The PDK used here is ASAP7 with modified .lib files: the timing, capacitance and power values were changed, while the .lef, .gds and wire RC files are unchanged. All results below are for the modified .lib, and differ from what the original PDK gives.

## src/rtl/uart_rx_if.sv

```systemverilog
// Receive-side handshake bundle: word, valid/ready and error pulses.
// With UART_RX_PARITY_EN defined the bundle also carries parity_err.
interface uart_rx_if #(
  parameter int DATA_WIDTH = 8
);
  logic [DATA_WIDTH-1:0] rx_data;
  logic                  rx_valid;
  logic                  rx_ready;
  logic                  frame_err;
  logic                  overrun;
`ifdef UART_RX_PARITY_EN
  logic                  parity_err;
`endif

  modport master (
    input  rx_ready,
    output rx_data, rx_valid, frame_err, overrun
`ifdef UART_RX_PARITY_EN
    , parity_err
`endif
  );

  modport slave (
    output rx_ready,
    input  rx_data, rx_valid, frame_err, overrun
`ifdef UART_RX_PARITY_EN
    , parity_err
`endif
  );
endinterface

```

## src/rtl/uart_rx_os.sv

```systemverilog
// UART receiver, 16x oversampled, mid-bit sampling, valid/ready word output.
// Define UART_RX_PARITY_EN to add a parity bit after the data bits.
//
// state  | meaning
// IDLE   | waiting for a falling edge on the synchronised line
// START  | half a bit into the start bit, confirm it is still low
// DATA   | one sample per bit period, shifted in LSB first
// PARITY | parity bit sample (only with UART_RX_PARITY_EN)
// STOP   | stop bit sample, deliver word or flag a framing error
module uart_rx_os #(
  parameter int DATA_WIDTH = 8,
  parameter int BAUD_RATE  = 115_200,
  parameter int CLK_FREQ   = 50_000_000,
  parameter int OVERSAMPLE = 16
`ifdef UART_RX_PARITY_EN
  , parameter bit PARITY_ODD = 1'b0
`endif
) (
  input  logic      clk,
  input  logic      reset_n,
  input  logic      ena,
  input  logic      rx_signal,
  uart_rx_if.master rx_bus
);

  localparam int DIV   = CLK_FREQ / (BAUD_RATE * OVERSAMPLE);
  localparam int DIV_W = (DIV > 1) ? $clog2(DIV) : 1;
  localparam int OS_W  = $clog2(OVERSAMPLE);
  localparam int BIT_W = (DATA_WIDTH > 1) ? $clog2(DATA_WIDTH) : 1;

  localparam logic [DIV_W-1:0] DIV_LAST = DIV_W'(DIV - 1);
  localparam logic [OS_W-1:0]  OS_FULL  = OS_W'(OVERSAMPLE - 1);
  localparam logic [OS_W-1:0]  OS_HALF  = OS_W'(OVERSAMPLE / 2 - 1);
  localparam logic [BIT_W-1:0] BIT_LAST = BIT_W'(DATA_WIDTH - 1);

  typedef enum logic [2:0] {IDLE, START, DATA, PARITY, STOP} state_t;

  state_t                state;
  logic                  rx_meta, rx_s, rx_p;
  logic [DIV_W-1:0]      tick_cnt;
  logic [OS_W-1:0]       os_cnt;
  logic [BIT_W-1:0]      bit_cnt;
  logic [DATA_WIDTH-1:0] shreg;
  logic [DATA_WIDTH-1:0] rx_data_q;
  logic                  rx_valid_q, frame_err_q, overrun_q;
  logic                  tick;
  logic                  sample;
`ifdef UART_RX_PARITY_EN
  logic                  par_bit, parity_err_q;
`endif

  always_ff @(posedge clk or negedge reset_n) begin
    if (!reset_n) begin
      rx_meta <= 1'b1;
      rx_s    <= 1'b1;
      rx_p    <= 1'b1;
    end else begin
      rx_meta <= rx_signal;
      rx_s    <= rx_meta;
      rx_p    <= rx_s;
    end
  end

  assign tick   = (tick_cnt == DIV_LAST);
  assign sample = tick && (os_cnt == '0);

  always_ff @(posedge clk or negedge reset_n) begin
    if (!reset_n) begin
      state        <= IDLE;
      tick_cnt     <= '0;
      os_cnt       <= '0;
      bit_cnt      <= '0;
      shreg        <= '0;
      rx_data_q    <= '0;
      rx_valid_q   <= 1'b0;
      frame_err_q  <= 1'b0;
      overrun_q    <= 1'b0;
`ifdef UART_RX_PARITY_EN
      par_bit      <= 1'b0;
      parity_err_q <= 1'b0;
`endif
    end else begin
      frame_err_q <= 1'b0;
      overrun_q   <= 1'b0;
`ifdef UART_RX_PARITY_EN
      parity_err_q <= 1'b0;
`endif
      if (rx_valid_q && rx_bus.rx_ready)
        rx_valid_q <= 1'b0;

      if (!ena || state == IDLE || tick)
        tick_cnt <= '0;
      else
        tick_cnt <= tick_cnt + 1'b1;

      if (tick && os_cnt != '0)
        os_cnt <= os_cnt - 1'b1;

      if (!ena) begin
        state <= IDLE;
      end else begin
        case (state)
          IDLE: begin
            if (rx_p && !rx_s) begin
              state  <= START;
              os_cnt <= OS_HALF;
            end
          end
          START: begin
            if (sample) begin
              os_cnt  <= OS_FULL;
              bit_cnt <= BIT_LAST;
              state   <= rx_s ? IDLE : DATA;
            end
          end
          DATA: begin
            if (sample) begin
              shreg  <= {rx_s, shreg[DATA_WIDTH-1:1]};
              os_cnt <= OS_FULL;
              if (bit_cnt == '0)
`ifdef UART_RX_PARITY_EN
                state <= PARITY;
`else
                state <= STOP;
`endif
              else
                bit_cnt <= bit_cnt - 1'b1;
            end
          end
`ifdef UART_RX_PARITY_EN
          PARITY: begin
            if (sample) begin
              par_bit <= rx_s;
              os_cnt  <= OS_FULL;
              state   <= STOP;
            end
          end
`endif
          STOP: begin
            if (sample) begin
              state <= IDLE;
              if (!rx_s) begin
                frame_err_q <= 1'b1;
`ifdef UART_RX_PARITY_EN
              end else if ((^shreg ^ par_bit) != PARITY_ODD) begin
                parity_err_q <= 1'b1;
`endif
              end else begin
                // an accepting handshake this cycle frees the slot, so no overrun
                rx_data_q  <= shreg;
                rx_valid_q <= 1'b1;
                overrun_q  <= rx_valid_q && !rx_bus.rx_ready;
              end
            end
          end
          default: state <= IDLE;
        endcase
      end
    end
  end

  assign rx_bus.rx_data   = rx_data_q;
  assign rx_bus.rx_valid  = rx_valid_q;
  assign rx_bus.frame_err = frame_err_q;
  assign rx_bus.overrun   = overrun_q;
`ifdef UART_RX_PARITY_EN
  assign rx_bus.parity_err = parity_err_q;
`endif

endmodule
```

## src/flat_wrapper.sv

```systemverilog
// flat-port wrapper written by rule: the top's interface ports become plain ports
module uart_rx_os_flat 
#(
  parameter int DATA_WIDTH = 8,
  parameter int BAUD_RATE  = 115_200,
  parameter int CLK_FREQ   = 50_000_000,
  parameter int OVERSAMPLE = 16

)
  (clk, reset_n, ena, rx_signal, rx_bus_rx_ready, rx_bus_rx_data, rx_bus_rx_valid, rx_bus_frame_err, rx_bus_overrun);
  uart_rx_if #(.DATA_WIDTH(DATA_WIDTH)) rx_bus_i ();
  input  logic clk;
  input  logic reset_n;
  input  logic ena;
  input  logic rx_signal;
  input wire logic [$bits(rx_bus_i.rx_ready)-1:0] rx_bus_rx_ready;
  output wire logic [$bits(rx_bus_i.rx_data)-1:0] rx_bus_rx_data;
  output wire logic [$bits(rx_bus_i.rx_valid)-1:0] rx_bus_rx_valid;
  output wire logic [$bits(rx_bus_i.frame_err)-1:0] rx_bus_frame_err;
  output wire logic [$bits(rx_bus_i.overrun)-1:0] rx_bus_overrun;
  assign rx_bus_i.rx_ready = rx_bus_rx_ready;
  assign rx_bus_rx_data = rx_bus_i.rx_data;
  assign rx_bus_rx_valid = rx_bus_i.rx_valid;
  assign rx_bus_frame_err = rx_bus_i.frame_err;
  assign rx_bus_overrun = rx_bus_i.overrun;
  uart_rx_os #(.DATA_WIDTH(DATA_WIDTH), .BAUD_RATE(BAUD_RATE), .CLK_FREQ(CLK_FREQ), .OVERSAMPLE(OVERSAMPLE)) u_core (.clk(clk), .reset_n(reset_n), .ena(ena), .rx_signal(rx_signal), .rx_bus(rx_bus_i));
endmodule
```

## config.mk

```make
export PLATFORM = asap7
export DESIGN_NAME = uart_rx_os_flat
export DESIGN_NICKNAME = d
export VERILOG_FILES = /design/src/rtl/uart_rx_if.sv /design/src/rtl/uart_rx_os.sv /design/src/flat_wrapper.sv
export SDC_FILE = /design/constraint.sdc
export NUM_CORES = 1
export LEC_CHECK = 0
export BC_NLDM_LIB_FILES = /design/modified/asap7sc7p5t_AO_RVT_FF_nldm_211120.lib /design/modified/asap7sc7p5t_INVBUF_RVT_FF_nldm_220122.lib /design/modified/asap7sc7p5t_OA_RVT_FF_nldm_211120.lib /design/modified/asap7sc7p5t_SIMPLE_RVT_FF_nldm_211120.lib /design/modified/asap7sc7p5t_SEQ_RVT_FF_nldm_220123.lib
export BUFFER_PORTS_ARGS = -buffer_cell BUFx3_ASAP7_75t_R
export CORE_MARGIN = 1
export CORE_UTILIZATION = 40
export CORNER = BC
export CTS_BUF_LIST = BUFx4_ASAP7_75t_R BUFx8_ASAP7_75t_R BUFx16f_ASAP7_75t_R
export DETAILED_ROUTE_END_ITERATION = 6
export MAX_ROUTING_LAYER = M5
export SLEW_MARGIN = 10
export SYNTH_ARGS = -nofsm -noshare
export SYNTH_HDL_FRONTEND = slang
export SYNTH_SLANG_ARGS = --single-unit
```

## constraint.sdc

```tcl
# times in ps, capacitances in fF
create_clock -name clk -period 210 [get_ports clk]
set_clock_uncertainty 15 [all_clocks]
set_input_delay 52.5 -clock clk [delete_from_list [all_inputs] [get_ports clk]]
set_output_delay 52.5 -clock clk [all_outputs]
set_load 10 [all_outputs]
```

## asap7_excerpts/config.mk

```make
# Some lines of asap7/config.mk
# A value set with ?= is a default, which the design's own settings replace.
export DONT_USE_CELLS          = *x1p*_ASAP7* *xp*_ASAP7*
export DONT_USE_CELLS          += SDF* ICG*
export IO_PLACER_H             ?= M4
export IO_PLACER_V             ?= M5
export MIN_ROUTING_LAYER       ?= M2
export MIN_CLK_ROUTING_LAYER   ?= M4
export MAX_ROUTING_LAYER       ?= M7
```

## asap7_excerpts/tech.lef

```lef
# Some lines of asap7/lef/asap7_tech_1x_201209.lef
LAYER M1
  TYPE ROUTING ;
  DIRECTION VERTICAL ;
  PITCH 0.036 ;
  WIDTH 0.018 ;
END M1
LAYER M2
  TYPE ROUTING ;
  DIRECTION HORIZONTAL ;
  WIDTH 0.018 ;
  PITCH 0.045 0.036 ;
END M2
LAYER M3
  TYPE ROUTING ;
  DIRECTION VERTICAL ;
  PITCH 0.036 ;
  WIDTH 0.018 ;
END M3
LAYER M4
  TYPE ROUTING ;
  DIRECTION HORIZONTAL ;
  PITCH 0.048 ;
  WIDTH 0.024 ;
END M4
LAYER M5
  TYPE ROUTING ;
  DIRECTION VERTICAL ;
  PITCH 0.048 ;
  WIDTH 0.024 ;
END M5
LAYER M6
  TYPE ROUTING ;
  DIRECTION HORIZONTAL ;
  PITCH 0.064 ;
  WIDTH 0.032 ;
END M6
LAYER M7
  TYPE ROUTING ;
  DIRECTION VERTICAL ;
  PITCH 0.064 ;
  WIDTH 0.032 ;
  TYPE ROUTING ;
  DIRECTION VERTICAL ;
END M7
# Some lines of asap7/lef/asap7sc7p5t_28_R_1x_220121a.lef
SITE asap7sc7p5t
  CLASS CORE ;
  SIZE 0.054 BY 0.270 ;
END asap7sc7p5t
```

## asap7_excerpts/setRC.tcl

```tcl
# Some lines of asap7/setRC.tcl
# Resistance in kohm and capacitance in fF, per um of wire. Final timing uses extracted values instead.
set_layer_rc -layer M2 -resistance 4.62311E-02 -capacitance 1.84542E-01
set_layer_rc -layer M3 -resistance 3.63251E-02 -capacitance 1.53955E-01
set_layer_rc -layer M4 -resistance 2.03083E-02 -capacitance 1.89434E-01
set_layer_rc -layer M5 -resistance 1.93005E-02 -capacitance 1.71593E-01
set_layer_rc -layer M6 -resistance 1.18619E-02 -capacitance 1.76146E-01
set_layer_rc -layer M7 -resistance 1.25311E-02 -capacitance 1.47030E-01
set_wire_rc -signal -resistance 3.23151E-02 -capacitance 1.73323E-01
set_wire_rc -clock -resistance 5.13971E-02 -capacitance 1.44549E-01
```

## asap7_excerpts/modified/cells.lib

```liberty
/* modified .lib: these are not the original PDK's values */
/* Excerpt of the modified library that the flow read. It holds, for a selection of cell families,
   the type with the most total area after synthesis of the first run. It also covers part of the
   worst setup path after layout of the first run. Delay tables are given for some arcs of that
   path, cut to the rows and columns near its slews and loads. Of an arc's conditions, only those
   that set its delay on the path are kept. Further tables are examples, with their first few index
   points only. All files have the units and conditions of the first. Everything else is left out.
   */
/* /design/modified/asap7sc7p5t_AO_RVT_FF_nldm_211120.lib (modified) */
library (asap7sc7p5t_AO_RVT_FF_nldm_211120) {
  delay_model : table_lookup;
  capacitive_load_unit (1,ff);
  leakage_power_unit : "1pW";
  time_unit : "1ps";
  voltage_unit : "1V";
  input_threshold_pct_fall : 50;
  input_threshold_pct_rise : 50;
  nom_voltage : 0.77;
  output_threshold_pct_fall : 50;
  output_threshold_pct_rise : 50;
  slew_lower_threshold_pct_fall : 10;
  slew_lower_threshold_pct_rise : 10;
  slew_upper_threshold_pct_fall : 90;
  slew_upper_threshold_pct_rise : 90;
  lu_table_template (delay_template_7x7_x1) {
    variable_1 : input_net_transition;
    variable_2 : total_output_net_capacitance;
  }
  power_lut_template (power_template_7x7_x1) {
    variable_1 : input_transition_time;
    variable_2 : total_output_net_capacitance;
  }
  cell (AOI21x1_ASAP7_75t_R) {
    area : 0.11664;
    leakage_power () {
      value : 40.3963;
    }
    pin (Y) {
      direction : output;
      function : "(!A1 * !B) + (!A2 * !B)";
      timing () {
        related_pin : "B";
        timing_sense : negative_unate;
        timing_type : combinational;
        when : "(A1 * !A2)";
        cell_rise (delay_template_7x7_x1) {
          index_1 ("10, 20");
          index_2 ("0.36, 0.72");
          values ( \
            "5.79602, 6.5121", \
            "7.28417, 8.2399" \
          );
        }
      }
      internal_power () {
        related_pin : "B";
        when : "(!A1 * !A2)";
        rise_power (power_template_7x7_x1) {
          index_1 ("5, 10");
          index_2 ("0.36, 0.72");
          values ( \
            "0.639856, 0.649277", \
            "0.629088, 0.634314" \
          );
        }
      }
    }
    pin (A1) {
      direction : input;
      capacitance : 0.867853;
    }
    pin (A2) {
      direction : input;
      capacitance : 0.762839;
    }
    pin (B) {
      direction : input;
      capacitance : 0.869134;
    }
  }
}
/* /design/modified/asap7sc7p5t_INVBUF_RVT_FF_nldm_220122.lib (modified) */
library (asap7sc7p5t_INVBUF_RVT_FF_nldm_211120) {
  lu_table_template (delay_template_7x7_x1) {
    variable_1 : input_net_transition;
    variable_2 : total_output_net_capacitance;
  }
  cell (BUFx2_ASAP7_75t_R) {
    area : 0.0729;
    leakage_power () {
      value : 46.9684;
    }
    pin (Y) {
      direction : output;
      function : "A";
      timing () {
        related_pin : "A";
        timing_sense : positive_unate;
        timing_type : combinational;
        cell_rise (delay_template_7x7_x1) {
          index_1 ("5, 10, 20");
          index_2 ("1.44, 2.88, 5.76");
          values ( \
            "8.46978, 9.99623, 12.703", \
            "9.4875, 11.0101, 13.7184", \
            "11.2911, 12.8041, 15.5056" \
          );
        }
      }
    }
    pin (A) {
      direction : input;
      capacitance : 0.421241;
    }
  }
  cell (INVx1_ASAP7_75t_R) {
    area : 0.04374;
    leakage_power () {
      value : 21.2005;
    }
    pin (Y) {
      direction : output;
      function : "!A";
      timing () {
        related_pin : "A";
        timing_sense : negative_unate;
        timing_type : combinational;
        cell_rise (delay_template_7x7_x1) {
          index_1 ("5, 10");
          index_2 ("0.72, 1.44, 2.88");
          values ( \
            "5.25102, 7.24765, 11.1574", \
            "6.74533, 8.94786, 12.84" \
          );
        }
      }
    }
    pin (A) {
      direction : input;
      capacitance : 0.581159;
    }
  }
}
/* /design/modified/asap7sc7p5t_OA_RVT_FF_nldm_211120.lib (modified) */
library (asap7sc7p5t_OA_RVT_FF_nldm_211120) {
  lu_table_template (delay_template_7x7_x1) {
    variable_1 : input_net_transition;
    variable_2 : total_output_net_capacitance;
  }
  cell (OA211x2_ASAP7_75t_R) {
    area : 0.11664;
    pin (Y) {
      direction : output;
      function : "(A1 * B * C) + (A2 * B * C)";
      timing () {
        related_pin : "C";
        timing_sense : positive_unate;
        timing_type : combinational;
        when : "(A1 * A2 * B)";
        cell_fall (delay_template_7x7_x1) {
          index_1 ("5, 10");
          index_2 ("1.44, 2.88");
          values ( \
            "29.3152, 32.4519", \
            "30.9642, 34.1154" \
          );
        }
      }
    }
    pin (A1) {
      direction : input;
      capacitance : 0.503284;
    }
    pin (A2) {
      direction : input;
      capacitance : 0.53049;
    }
    pin (B) {
      direction : input;
      capacitance : 0.406426;
    }
    pin (C) {
      direction : input;
      capacitance : 0.415953;
    }
  }
  cell (OA21x2_ASAP7_75t_R) {
    area : 0.10206;
    leakage_power () {
      value : 52.0929;
    }
    pin (Y) {
      direction : output;
      function : "(A1 * B) + (A2 * B)";
    }
    pin (A1) {
      direction : input;
      capacitance : 0.575072;
    }
    pin (A2) {
      direction : input;
      capacitance : 0.603096;
    }
    pin (B) {
      direction : input;
      capacitance : 0.591779;
    }
  }
}
/* /design/modified/asap7sc7p5t_SIMPLE_RVT_FF_nldm_211120.lib (modified) */
library (asap7sc7p5t_SIMPLE_RVT_FF_nldm_250407) {
  lu_table_template (delay_template_7x7) {
    variable_1 : input_net_transition;
    variable_2 : total_output_net_capacitance;
  }
  power_lut_template (power_template_7x7) {
    variable_1 : input_transition_time;
    variable_2 : total_output_net_capacitance;
  }
  cell (AND2x2_ASAP7_75t_R) {
    area : 0.08748;
    cell_leakage_power : 67.6282;
    leakage_power () {
      value : 67.6282;
    }
    pin (Y) {
      direction : output;
      function : "(A * B)";
      timing () {
        related_pin : "A";
        timing_sense : positive_unate;
        timing_type : combinational;
        cell_fall (delay_template_7x7) {
          index_1 ("5, 10");
          index_2 ("1.44, 2.88");
          values ( \
            "9.61279, 11.0793", \
            "10.7184, 12.185" \
          );
        }
      }
      internal_power () {
        related_pin : "B";
        rise_power (power_template_7x7) {
          index_1 ("5, 10, 20");
          index_2 ("1.44, 2.88, 5.76");
          values ( \
            "0.866211, 0.895137, 0.922978", \
            "0.853113, 0.878397, 0.909056", \
            "0.83663, 0.852268, 0.885108" \
          );
        }
      }
    }
    pin (A) {
      direction : input;
      capacitance : 0.469387;
    }
    pin (B) {
      direction : input;
      capacitance : 0.478919;
    }
  }
  cell (NAND2x1_ASAP7_75t_R) {
    area : 0.08748;
    cell_leakage_power : 48.195;
    leakage_power () {
      value : 48.195;
    }
    pin (Y) {
      direction : output;
      function : "(!A) + (!B)";
      timing () {
        related_pin : "A";
        timing_sense : negative_unate;
        timing_type : combinational;
        cell_rise (delay_template_7x7) {
          index_1 ("5, 10");
          index_2 ("0.72, 1.44, 2.88");
          values ( \
            "4.73051, 5.95189, 8.32607", \
            "5.73033, 6.959, 9.34935" \
          );
        }
      }
    }
    pin (A) {
      direction : input;
      capacitance : 0.971082;
    }
    pin (B) {
      direction : input;
      capacitance : 0.972495;
    }
  }
  cell (NOR2x1_ASAP7_75t_R) {
    area : 0.08748;
    cell_leakage_power : 21.1015;
    leakage_power () {
      value : 21.1015;
    }
    pin (Y) {
      direction : output;
      function : "(!A * !B)";
      timing () {
        related_pin : "A";
        timing_sense : negative_unate;
        timing_type : combinational;
        cell_rise (delay_template_7x7) {
          index_1 ("5, 10");
          index_2 ("0.72, 1.44");
          values ( \
            "5.07968, 6.49394", \
            "5.9921, 7.4515" \
          );
        }
      }
    }
    pin (A) {
      direction : input;
      capacitance : 0.936918;
    }
    pin (B) {
      direction : input;
      capacitance : 0.949603;
    }
  }
  cell (OR2x2_ASAP7_75t_R) {
    area : 0.08748;
    cell_leakage_power : 42.7196;
    leakage_power () {
      value : 42.7196;
    }
    pin (Y) {
      direction : output;
      function : "(A) + (B)";
      timing () {
        related_pin : "A";
        timing_sense : positive_unate;
        timing_type : combinational;
        cell_rise (delay_template_7x7) {
          index_1 ("5, 10");
          index_2 ("1.44, 2.88");
          values ( \
            "13.7124, 15.9734", \
            "15.2106, 17.4659" \
          );
        }
      }
    }
    pin (A) {
      direction : input;
      capacitance : 0.413366;
    }
    pin (B) {
      direction : input;
      capacitance : 0.41187;
    }
  }
  cell (TIEHIx1_ASAP7_75t_R) {
    area : 0.04374;
    cell_leakage_power : 0.665931;
    leakage_power () {
      value : 0.665931;
    }
    pin (H) {
      direction : output;
      function : "1";
    }
  }
  cell (XOR2x2_ASAP7_75t_R) {
    area : 0.16038;
    cell_leakage_power : 82.0144;
    leakage_power () {
      value : 82.0144;
    }
    pin (Y) {
      direction : output;
      function : "(A * !B) + (!A * B)";
      timing () {
        related_pin : "A";
        timing_sense : non_unate;
        timing_type : combinational;
        cell_fall (delay_template_7x7) {
          index_1 ("40, 80");
          index_2 ("1.44, 2.88");
          values ( \
            "28.5723, 31.1867", \
            "36.1204, 38.8466" \
          );
        }
      }
    }
    pin (A) {
      direction : input;
      capacitance : 0.697078;
    }
    pin (B) {
      direction : input;
      capacitance : 0.757218;
    }
  }
}
/* /design/modified/asap7sc7p5t_SEQ_RVT_FF_nldm_220123.lib (modified) */
library (asap7sc7p5t_SEQ_RVT_FF_nldm_220123) {
  lu_table_template (delay_template_7x7) {
    variable_1 : input_net_transition;
    variable_2 : total_output_net_capacitance;
  }
  power_lut_template (passive_power_template_7x1) {
    variable_1 : input_transition_time;
  }
  cell (DFFASRHQNx1_ASAP7_75t_R) {
    area : 0.37908;
    leakage_power () {
      value : 120.123;
    }
    pin (QN) {
      direction : output;
      function : "IQN";
      timing () {
        related_pin : "CLK";
        timing_sense : non_unate;
        timing_type : rising_edge;
        cell_rise (delay_template_7x7) {
          index_1 ("10, 20");
          index_2 ("2.88, 5.76, 11.52, 23.04");
          values ( \
            "48.7901, 58.6596, 75.4896, 106.822", \
            "51.5519, 61.4245, 78.2482, 109.581" \
          );
        }
      }
    }
    pin (CLK) {
      direction : input;
      capacitance : 0.352206;
      internal_power () {
        when : "(!D * !RESETN * !SETN * !QN)";
        rise_power (passive_power_template_7x1) {
          index_1 ("5, 10, 20");
          values ( \
            "0.431505, 0.425261, 0.419214" \
          );
        }
      }
    }
    pin (D) {
      direction : input;
      capacitance : 0.4364;
    }
    pin (RESETN) {
      direction : input;
      capacitance : 0.562036;
    }
    pin (SETN) {
      direction : input;
      capacitance : 0.815122;
    }
    ff (IQN,IQNN) {
      clear : "!SETN";
      clocked_on : "CLK";
      next_state : "!D";
      preset : "!RESETN";
    }
  }
}
```

# results with the modified .lib
* After elaboration in Yosys (flattened, before gate mapping)
Index checks and enable logic that the tools add are counted. Widths: inputs -> output; s select.
Word-level totals: flip-flop bits (word level) 37, input port bits 5, output and inout bits 11
Operators by class: muxes and demuxes 31, equality and inequality tests 12, add/sub/neg operators 3, reduce and logical (&&, ||, !) cells 20
Operators with widths (count):
- $mux 3 | 9
- $mux 4 | 4
- $mux 1 | 13
- $ne 3x2->1 const B | 4
- $pmux 3 s4 | 1
- $reduce_and 5->1 | 2
- $pmux 4 s2 | 1
- $logic_not 3->1 | 2
- $pmux 3 s2 | 1
- $add 5x1->5 const B | 1
- $eq 5x5->1 const B | 1
- $logic_and 1x1->1 | 5
- $mux 5 | 1
- $logic_not 4->1 | 1
- $ne 2x1->1 const B | 2
- $reduce_and 4->1 | 1
- $reduce_bool 4->1 | 1
- $sub 4x1->4 const B | 1
- $eq 3x1->1 const B | 1
- $eq 3x2->1 const B | 1
- $eq 3x3->1 const B | 1
- $logic_not 1->1 | 3
- $ne 3x3->1 const B | 1
- $reduce_and 3->1 | 1
- 6 further kinds | 7

* Depth between registers and ports, before layout
Gate-level depths: netlist of the first run.
word-level depth 6, mapped depth 8, gate-level depth less buffers 5

* Least setup slack after synthesis of the first run
Ideal clock, no wire load.
kind input-to-reg, from input port ena, to register u_core.state[2], setup time 14.7 ps, data required time 180.3 ps, path slack 39.2 ps, data arrival time 141.0 ps, buffers on the path 1, stages on the path 6, cell sequence BUFx2 > INVx1 > OR4x1 > OA222x2 > NOR2x1 > AO21x2
On the way: cells in the longest elaborated chain, start to end 2
Ends and longest elaborated chain:
- start: declaration | RTL line flat_wrapper.sv:14 | input logic ena;
- $ne 3x3->1 (no line) / $ne 3x2->1 (equally long branches)
- $reduce_and 5->1 (no line)
- end signal: assignment | RTL line uart_rx_os.sv:113 | state <= rx_s ? IDLE : DATA;
- end: declaration | RTL line uart_rx_os.sv:38 | state_t state;
Several ways; a longest one is shown, not always the timed one. A chain may end at the register's enable or synchronous reset.

* Final worst setup path of the first run
from register u_core.state[0], to register u_core.bit_cnt[0]
On the way: cells in the longest elaborated chain, start to end 3
Ends and longest elaborated chain:
- $eq 3x2->1 / $eq 3x1->1 (equally long branches) | RTL line uart_rx_os.sv:102 | case (state)
- $ne 2x1->1 (no line) (tied with other cells)
- $reduce_and 5->1 (no line)
- end signal: assignment | RTL line uart_rx_os.sv:127 | bit_cnt <= bit_cnt - 1'b1;
- end: declaration | RTL line uart_rx_os.sv:42 | logic [BIT_W-1:0] bit_cnt;
Several ways; a longest one is shown, not always the timed one.

* Use of the excerpt's cells after synthesis of the first run
Instances and area:
- DFFASRHQNx1 | count 37, area of all instances 14.026 µm²
- AND2x2 | count 15, area of all instances 1.312 µm²
- AOI21x1 | count 11, area of all instances 1.283 µm²
- INVx1 | count 25, area of all instances 1.094 µm²
- NAND2x1 | count 12, area of all instances 1.050 µm²
- OA21x2 | count 8, area of all instances 0.816 µm²
- NOR2x1 | count 6, area of all instances 0.525 µm²
- XOR2x2 | count 3, area of all instances 0.481 µm²
- BUFx2 | count 4, area of all instances 0.292 µm²
- OR2x2 | count 3, area of all instances 0.262 µm²
- OA211x2 | count 1, area of all instances 0.117 µm²
- TIEHIx1 | count 1, area of all instances 0.044 µm²
- types not in the excerpt (17) | count 46, area of all instances 5.059 µm²
- all cells | count 172, area of all instances 26.361 µm²

* Cell delays on the worst setup path of the routed design of the first run
Loads are pin plus wire capacitance. Wire resistance can move a delay away from a plain table lookup.
Start of the path: kind reg-to-reg, clock arrival at the launching flip-flop 25.2 ps
Arcs:
- DFFASRHQNx1 | arc CLK->QN, transitions rise->rise, input wire delay 0.0 ps, input transition 10.2 ps, output load 7.48 fF, arc delay 63.3 ps, output arrival 88.6 ps
- XOR2x2 | arc A->Y, transitions rise->fall, input wire delay 0.9 ps, input transition 56.3 ps, output load 0.98 fF, arc delay 30.8 ps, output arrival 120.3 ps
- AND3x1 | arc C->Y, transitions fall->fall, input wire delay 0.1 ps, input transition 8.5 ps, output load 2.05 fF, arc delay 10.4 ps, output arrival 130.7 ps
- AND2x2 | arc A->Y, transitions fall->fall, input wire delay 0.1 ps, input transition 8.3 ps, output load 1.80 fF, arc delay 10.7 ps, output arrival 141.4 ps
- OA211x2 | arc C->Y, transitions fall->fall, input wire delay 0.1 ps, input transition 5.4 ps, output load 0.94 fF, arc delay 28.3 ps, output arrival 169.8 ps
- AOI21x1 | arc B->Y, transitions fall->rise, input wire delay 0.1 ps, input transition 10.6 ps, output load 0.47 fF, arc delay 6.1 ps, output arrival 176.1 ps
End of the path: data arrival time 176.1 ps, data required time 206.0 ps, path slack 29.9 ps

# results with the modified .lib
==> results of run 1 <==
flip-flops by register name, indices dropped and copies added, names as in the netlist, 3 cells and up:
signal / count
u_core.rx_bus.rx_data: 8
u_core.bit_cnt: 3
u_core.tick_cnt: 5
u_core.shreg: 8
u_core.os_cnt: 4
u_core.state: 3
stage by stage:
| stage | total power [mW] | area [um^2] |
|---|---|---|
| after floorplan | 0.301 | 27.9 |
| after global placement | 0.308 | 30.6 |
| after detailed placement | 0.308 | 30.6 |
| after CTS | 0.496 | 31.3 |
| after global routing | 0.506 | 31.3 |
| final | 0.491 | 31.3 |
power breakdown:
part           total (mW)  switching, mW  internal, mW  leakage [nW]
Clock               0.188         0.0755         0.112         0.311
Combinational      0.0514         0.0233        0.0281          6.33
Sequential          0.252        0.00623         0.246          2.63
Total               0.491          0.105         0.386          9.28
critical path: cells and delay by family, from the launching register on:
family                    cells  cell delay [ps]
and+or+nand+nor               2               21
AOI/OAI and AO/OA             2               34
xor gates and xnor gates      1               31
DFF                           1               63
cells by family (layout without fill, tap and decap cells):
kind of cell              after synthesis  in the layout  synth area share [%]
other                                   1             37                 0.166
DFF                                    37             37                  53.2
buffers and inverters                  33             51                  6.80
xor gates and xnor gates                5              5                  3.04
AOI/OAI and AO/OA                      34             34                  14.4
and+or+nand+nor                        62             62                  22.4
final cells by class:
class	instances	area [um^2]	share of cell area, %
well taps	58	1.69	5.40
clock buffers	5	0.510	1.63
repair buffers	18	1.63	5.22
flip-flops and latches	37	14.0	44.8
multi-input cells	101	10.5	33.5
clock inverters	3	0.233	0.745
tie cells	37	1.62	5.17
inverters	25	1.09	3.49
Yosys cell counts (4+ instances only):
master       count  area share (%)
INVx1           25             4.1
NAND2x1         12             4.0
AND2x2          15             5.0
BUFx2            4             1.1
DFFASRHQNx1     37              53
AND4x1           5             1.9
OA21x2           8             3.1
OAI21x1          5             2.2
NOR2x1           6             2.0
AOI21x1         11             4.9
AND3x1          12             4.0
AO21x1           4             1.3
routing by layer:
metal | vias to the layer above | global-route usage [%] | share of wire, % | wire (um)
M2 | 898 | 12.2 | 44 | 166
M4 | 15 | 2.23 | 6.4 | 24
M1 | 628 | - | - | -
M3 | 42 | 8.59 | 45 | 171
M7 | - | - | 0 | 0
M6 | 0 | - | 0 | 0
M5 | 0 | 2.20 | 3.7 | 14
how the worst min path moves through the flow:
stage | from | to | slack, ps | cells after the start
after global placement | u_core.rx_meta$_DFF_PN1_ | u_core.rx_s$_DFF_PN1_ | 16 | 1
after global routing | rx_signal | u_core.rx_meta$_DFF_PN1_ | 4 | 1
after floorplan | reset_n | u_core.rx_meta$_DFF_PN1_ | 11 | 0
after detailed placement | u_core.rx_meta$_DFF_PN1_ | u_core.rx_s$_DFF_PN1_ | 16 | 1
final | rx_signal | u_core.rx_meta$_DFF_PN1_ | 5 | 1
after CTS | rx_signal | u_core.rx_meta$_DFF_PN1_ | 5 | 1
==> impl_metrics.csv, run 1 <==
group,metric,value,unit
final_layout,area_growth,18.7,%
sta,rsz0062_at_grt,"false",
floorplanning,core_area,63.0,um^2
setup_path,crit_path_end_kind,"flop",
clock_tree,postCtsSetupBuffers,0,
setup_path,path_cells,"XOR2x2 -> AND3x1 -> AND2x2 -> OA211x2 -> AOI21x1",
job,maxCapViolations,0,
setup_path,required,206,ps
floorplanning,initial_core_util,41.8,%
setup_path,worstReg2RegEnd,"u_core.bit_cnt[0]$_DFFE_PN0P_",
grt,grt.overflow.total,0,
synth,synth_seq_cells,37,
grt,grt_pass1_wl,648,um
placement,gp_congestion,0.528,
sta,holdWs,5.35,ps
route,ant_nets,0,
sta,setup_ws,29.9,ps
grt,grt_max_degree,38,
synth,synth_area,26.4,um^2
placement,port_buffers,15,
setup_path,cp_max_fo,10,
route,via_per_inst,5.57,
clock_tree,cts_buffer_depth,2,
placement,dpl_worst_slack,32.2,ps
clock_tree,ctsHtreeMaxLevel,2,
min_path,min_path_type,"input pin to flop",
sta,slew_viol_final,0,
final_layout,final_cell_mix,"37 x DFFASRHQNx1, 37 x TIEHIx1, 25 x INVx1",
setup_path,crit_path_max_incr_delay,63,ps
pwr,leakagePower,9.28,nW
clock_tree,insertion_delay,26,ps
route,drt-total-wl,377,um
floorplanning,dieArea,102,um^2
route,drtIter0Drc,26,
final_layout,finish.utilization,49.7,%
final_layout,fillCellCount,329,
clock_tree,cts_root_buf,"BUFx4",
synth,syn_inst,172,
floorplanning,die_w,10.1,um
synth,synth_seq_area_share,53.2,%
clock_tree,cts_buffers,5,
route,drtPass1Iterations,2,
setup_path,cp-start-kind,"flop",
pwr,powerDensity,15700,mW/mm^2
placement,hpwl,275,um
sta,setup_tns,0,ps
final_layout,drive_gt1_share,27.4,%
floorplanning,io-pin-count,16,
synth,avgSynthCellArea,0.153,um^2
clock_tree,cts_resized,0,
route,wire_per_inst,1.33,um
synth,synthFlopType,"DFFASRHQNx1",
clock_tree,cts.sinks,37,
sta,maxSlewHeadroom,82.4,%
grt,grtUsageTotal,6.62,%
sta,worst_slew_pin_slew,56.3,ps
clock_tree,cts_tree,"built",
setup_path,reg2reg_from,"u_core.state[0]$_DFFE_PN0P_",
setup_path,crit_type,"flop to flop",
setup_path,rrSetupSlack,30,ps
sta,min_period_over_period,85.8,%
sta,min_period,180,ps
placement,dp.cells,276,
synth,ys_async_sr_fraction,100,%
setup_path,critPathArrivalTime,176,ps
pwr,vdd_drop_max,3.09,mV
setup_path,crit_path_top_delay_cell,"DFFASRHQNx1",
synth,ys_warn_count,1,
setup_path,crit_start,"u_core.state[0]$_DFFE_PN0P_",
grt,grt_pass1_vias,1444,
route,drc,0,
floorplanning,die_h,10.1,um
floorplanning,row_count,29,
final_layout,nets,230,
run_status,status,"completed",
setup_path,endpoint,"u_core.bit_cnt[0]$_DFFE_PN0P_",
route,vias,1583,
synth,synth_cell_types,29,
final_layout,finalNonFillerCells,284,
sta,finalSetupViolations,0,
sta,hold_viol,0,
final_layout,antenna_cells,0,
clock_tree,clk_pin_slew_worst_paths,11,ps
clock_tree,cts_hold_buffers,0,
setup_path,rr_worst_depth,5,
sta,max_freq,5550,MHz
Note: power is estimated with default switching activity, not from simulation.
==> run 2: changes to the inputs <==
clock period = 220 ps   (was 210 ps; I/O delays follow)
# results with the modified .lib
==> run 2 against run 1 <==
Fmax shrank 1.8%. Sequential share of layout area grew 0.23 points. Non-clock buffer count shrank 1. Utilization shrank 0.25 points. Combinational power shrank 7.8%. Cell area shrank 0.51%. Routed wire length grew 2.1%. Total power shrank 5.3%. Setup slack gained 6.6 ps. First-iteration DRC count grew 15%. Hold slack gained 2.5 ps. Die area is the same.
==> impl_metrics.csv, run 2 (synthesis results as in run 1) <==
group,metric,value,unit
run_status,status,"completed",
placement,gp_congestion,0.508,
grt,grtUsageTotal,6.96,%
grt,grt_max_degree,38,
sta,max_freq,5450,MHz
pwr,vdd_drop_max,3.97,mV
clock_tree,cts_buffers,5,
sta,worst_slew_pin_slew,57.0,ps
pwr,switchingPower,0.0984,mW
floorplanning,die_w,10.1,um
clock_tree,postCtsSetupBuffers,0,
route,via_per_inst,5.58,
grt,grt_pass1_vias,1517,
sta,slew_viol_final,0,
clock_tree,cts.sinks,37,
route,ant_nets,0,
setup_path,required,217,ps
job,maxCapViolations,0,
setup_path,crit_path_end_kind,"flop",
floorplanning,io-pin-count,16,
final_layout,nets,229,
floorplanning,die_h,10.1,um
clock_tree,cts_hold_buffers,0,
setup_path,critPathArrivalTime,180,ps
min_path,min_path_type,"input pin to flop",
placement,port_buffers,15,
final_layout,area_growth,18.1,%
sta,rsz0062_at_grt,"false",
sta,setup_ws,36.5,ps
clock_tree,clk_pin_slew_worst_paths,11,ps
sta,setup_tns,0,ps
setup_path,crit_start,"u_core.os_cnt[2]$_DFF_PN0_",
floorplanning,row_count,29,
grt,grt_pass1_wl,687,um
route,drtIter0Drc,30,
sta,min_period_over_period,83.4,%
pwr,power.total,0.466,mW
final_layout,fillCellCount,354,
setup_path,cp_max_fo,15,
grt,grt.overflow.total,0,
clock_tree,cts_buffer_depth,2,
final_layout,drive_gt1_share,27.1,%
pwr,powerDensity,14900,mW/mm^2
setup_path,rr_worst_depth,4,
clock_tree,cts_resized,0,
final_layout,finish.utilization,49.4,%
pwr,power_frac_seq,51.9,%
floorplanning,dieArea,102,um^2
route,drt-total-wl,385,um
floorplanning,initial_core_util,41.8,%
setup_path,cp-start-kind,"flop",
sta,min_period,183,ps
final_layout,register_area,14.0,um^2
route,vias,1578,
sta,hold_viol,0,
placement,dpl_worst_slack,38.5,ps
sta,holdWs,7.83,ps
final_layout,final_cell_mix,"37 x DFFASRHQNx1, 37 x TIEHIx1, 25 x INVx1",
clock_tree,insertion_delay,26,ps
floorplanning,core_area,63.0,um^2
sta,finalSetupViolations,0,
pwr,p_comb_share,10.2,%
clock_tree,cts_tree,"built",
setup_path,crit_type,"flop to flop",
sta,maxSlewHeadroom,82.2,%
pwr,leakagePower,9.13,nW
route,drc,0,
pwr,clockPowerShare,37.9,%
min_path,min_path_cells,1,
placement,hpwl,279,um
final_layout,antenna_cells,0,
pwr,intPower,0.367,mW
min_path,worstHoldStart,"rx_signal",
route,wire_per_inst,1.36,um
clock_tree,ctsHtreeMaxLevel,2,
final_layout,multi_input_area,10.5,um^2
setup_path,reg2reg_from,"u_core.os_cnt[2]$_DFF_PN0_",
clock_tree,cts_root_buf,"BUFx4",
pwr,swShare,21.1,%
route,drtPass1Iterations,2,
## run 2: cell types whose count changed in the layout (fill, tap and decap cells not counted), sizes merged
cell,delta
BUF,-1
## run 2: critical path, cell delays in order, from the launching register on
cell	delay, ps
DFFASRHQNx1	48
AND4x1	18
AND5x2	25
AND3x1	33
OA21x2	25
## run 2: area by class of cell
| type | count | share of cell area (%) |
|---|---|---|
| tie | 37 | 5.20 |
| tap | 58 | 5.43 |
| clock buffer | 5 | 1.64 |
| sequential | 37 | 45.0 |
| multi-input combinational | 101 | 33.7 |
| timing repair buffer | 17 | 4.78 |
| clock inverter | 3 | 0.702 |
| inverter | 25 | 3.51 |
## run 2: final timing paths
check	endpoint	slack, ps
setup / recovery	u_core.rx_bus.rx_data[7]$_DFFE_PN0P_	37
hold / removal	u_core.rx_meta$_DFF_PN1_	8
setup reg to reg	u_core.rx_bus.rx_data[7]$_DFFE_PN0P_	37
hold reg to reg	u_core.rx_s$_DFF_PN1_	16
max in group asynchronous	u_core.rx_s$_DFF_PN1_	152
min in group asynchronous	u_core.rx_bus.rx_data[6]$_DFFE_PN0P_	11
## run 2: power by group through the flow
stage	clock, mW	combinational (mW)	sequential (mW)
2_1_floorplan	0	0.0452	0.242
3_3_place_gp	0	0.0474	0.246
3_5_place_dp	0	0.0471	0.246
4_1_cts	0.179	0.0473	0.242
5_1_grt	0.188	0.0500	0.242
6_report	0.176	0.0474	0.242
## run 2: layer usage
| layer | wire [um] | GRT usage [%] |
|---|---|---|
| M2 | 180 | 13.0 |
| M3 | 169 | 9.18 |
| M6 | 0 | - |
| M7 | 0 | - |
| M5 | 12 | 2.16 |
| M4 | 23 | 2.11 |
## run 2: per-stage QoR
stage	cell area [um^2]	std cells
finish	31.1	283
global route	31.1	283
CTS	31.1	283
detailed placement	30.4	275
global placement	30.4	275
floorplan	27.9	208
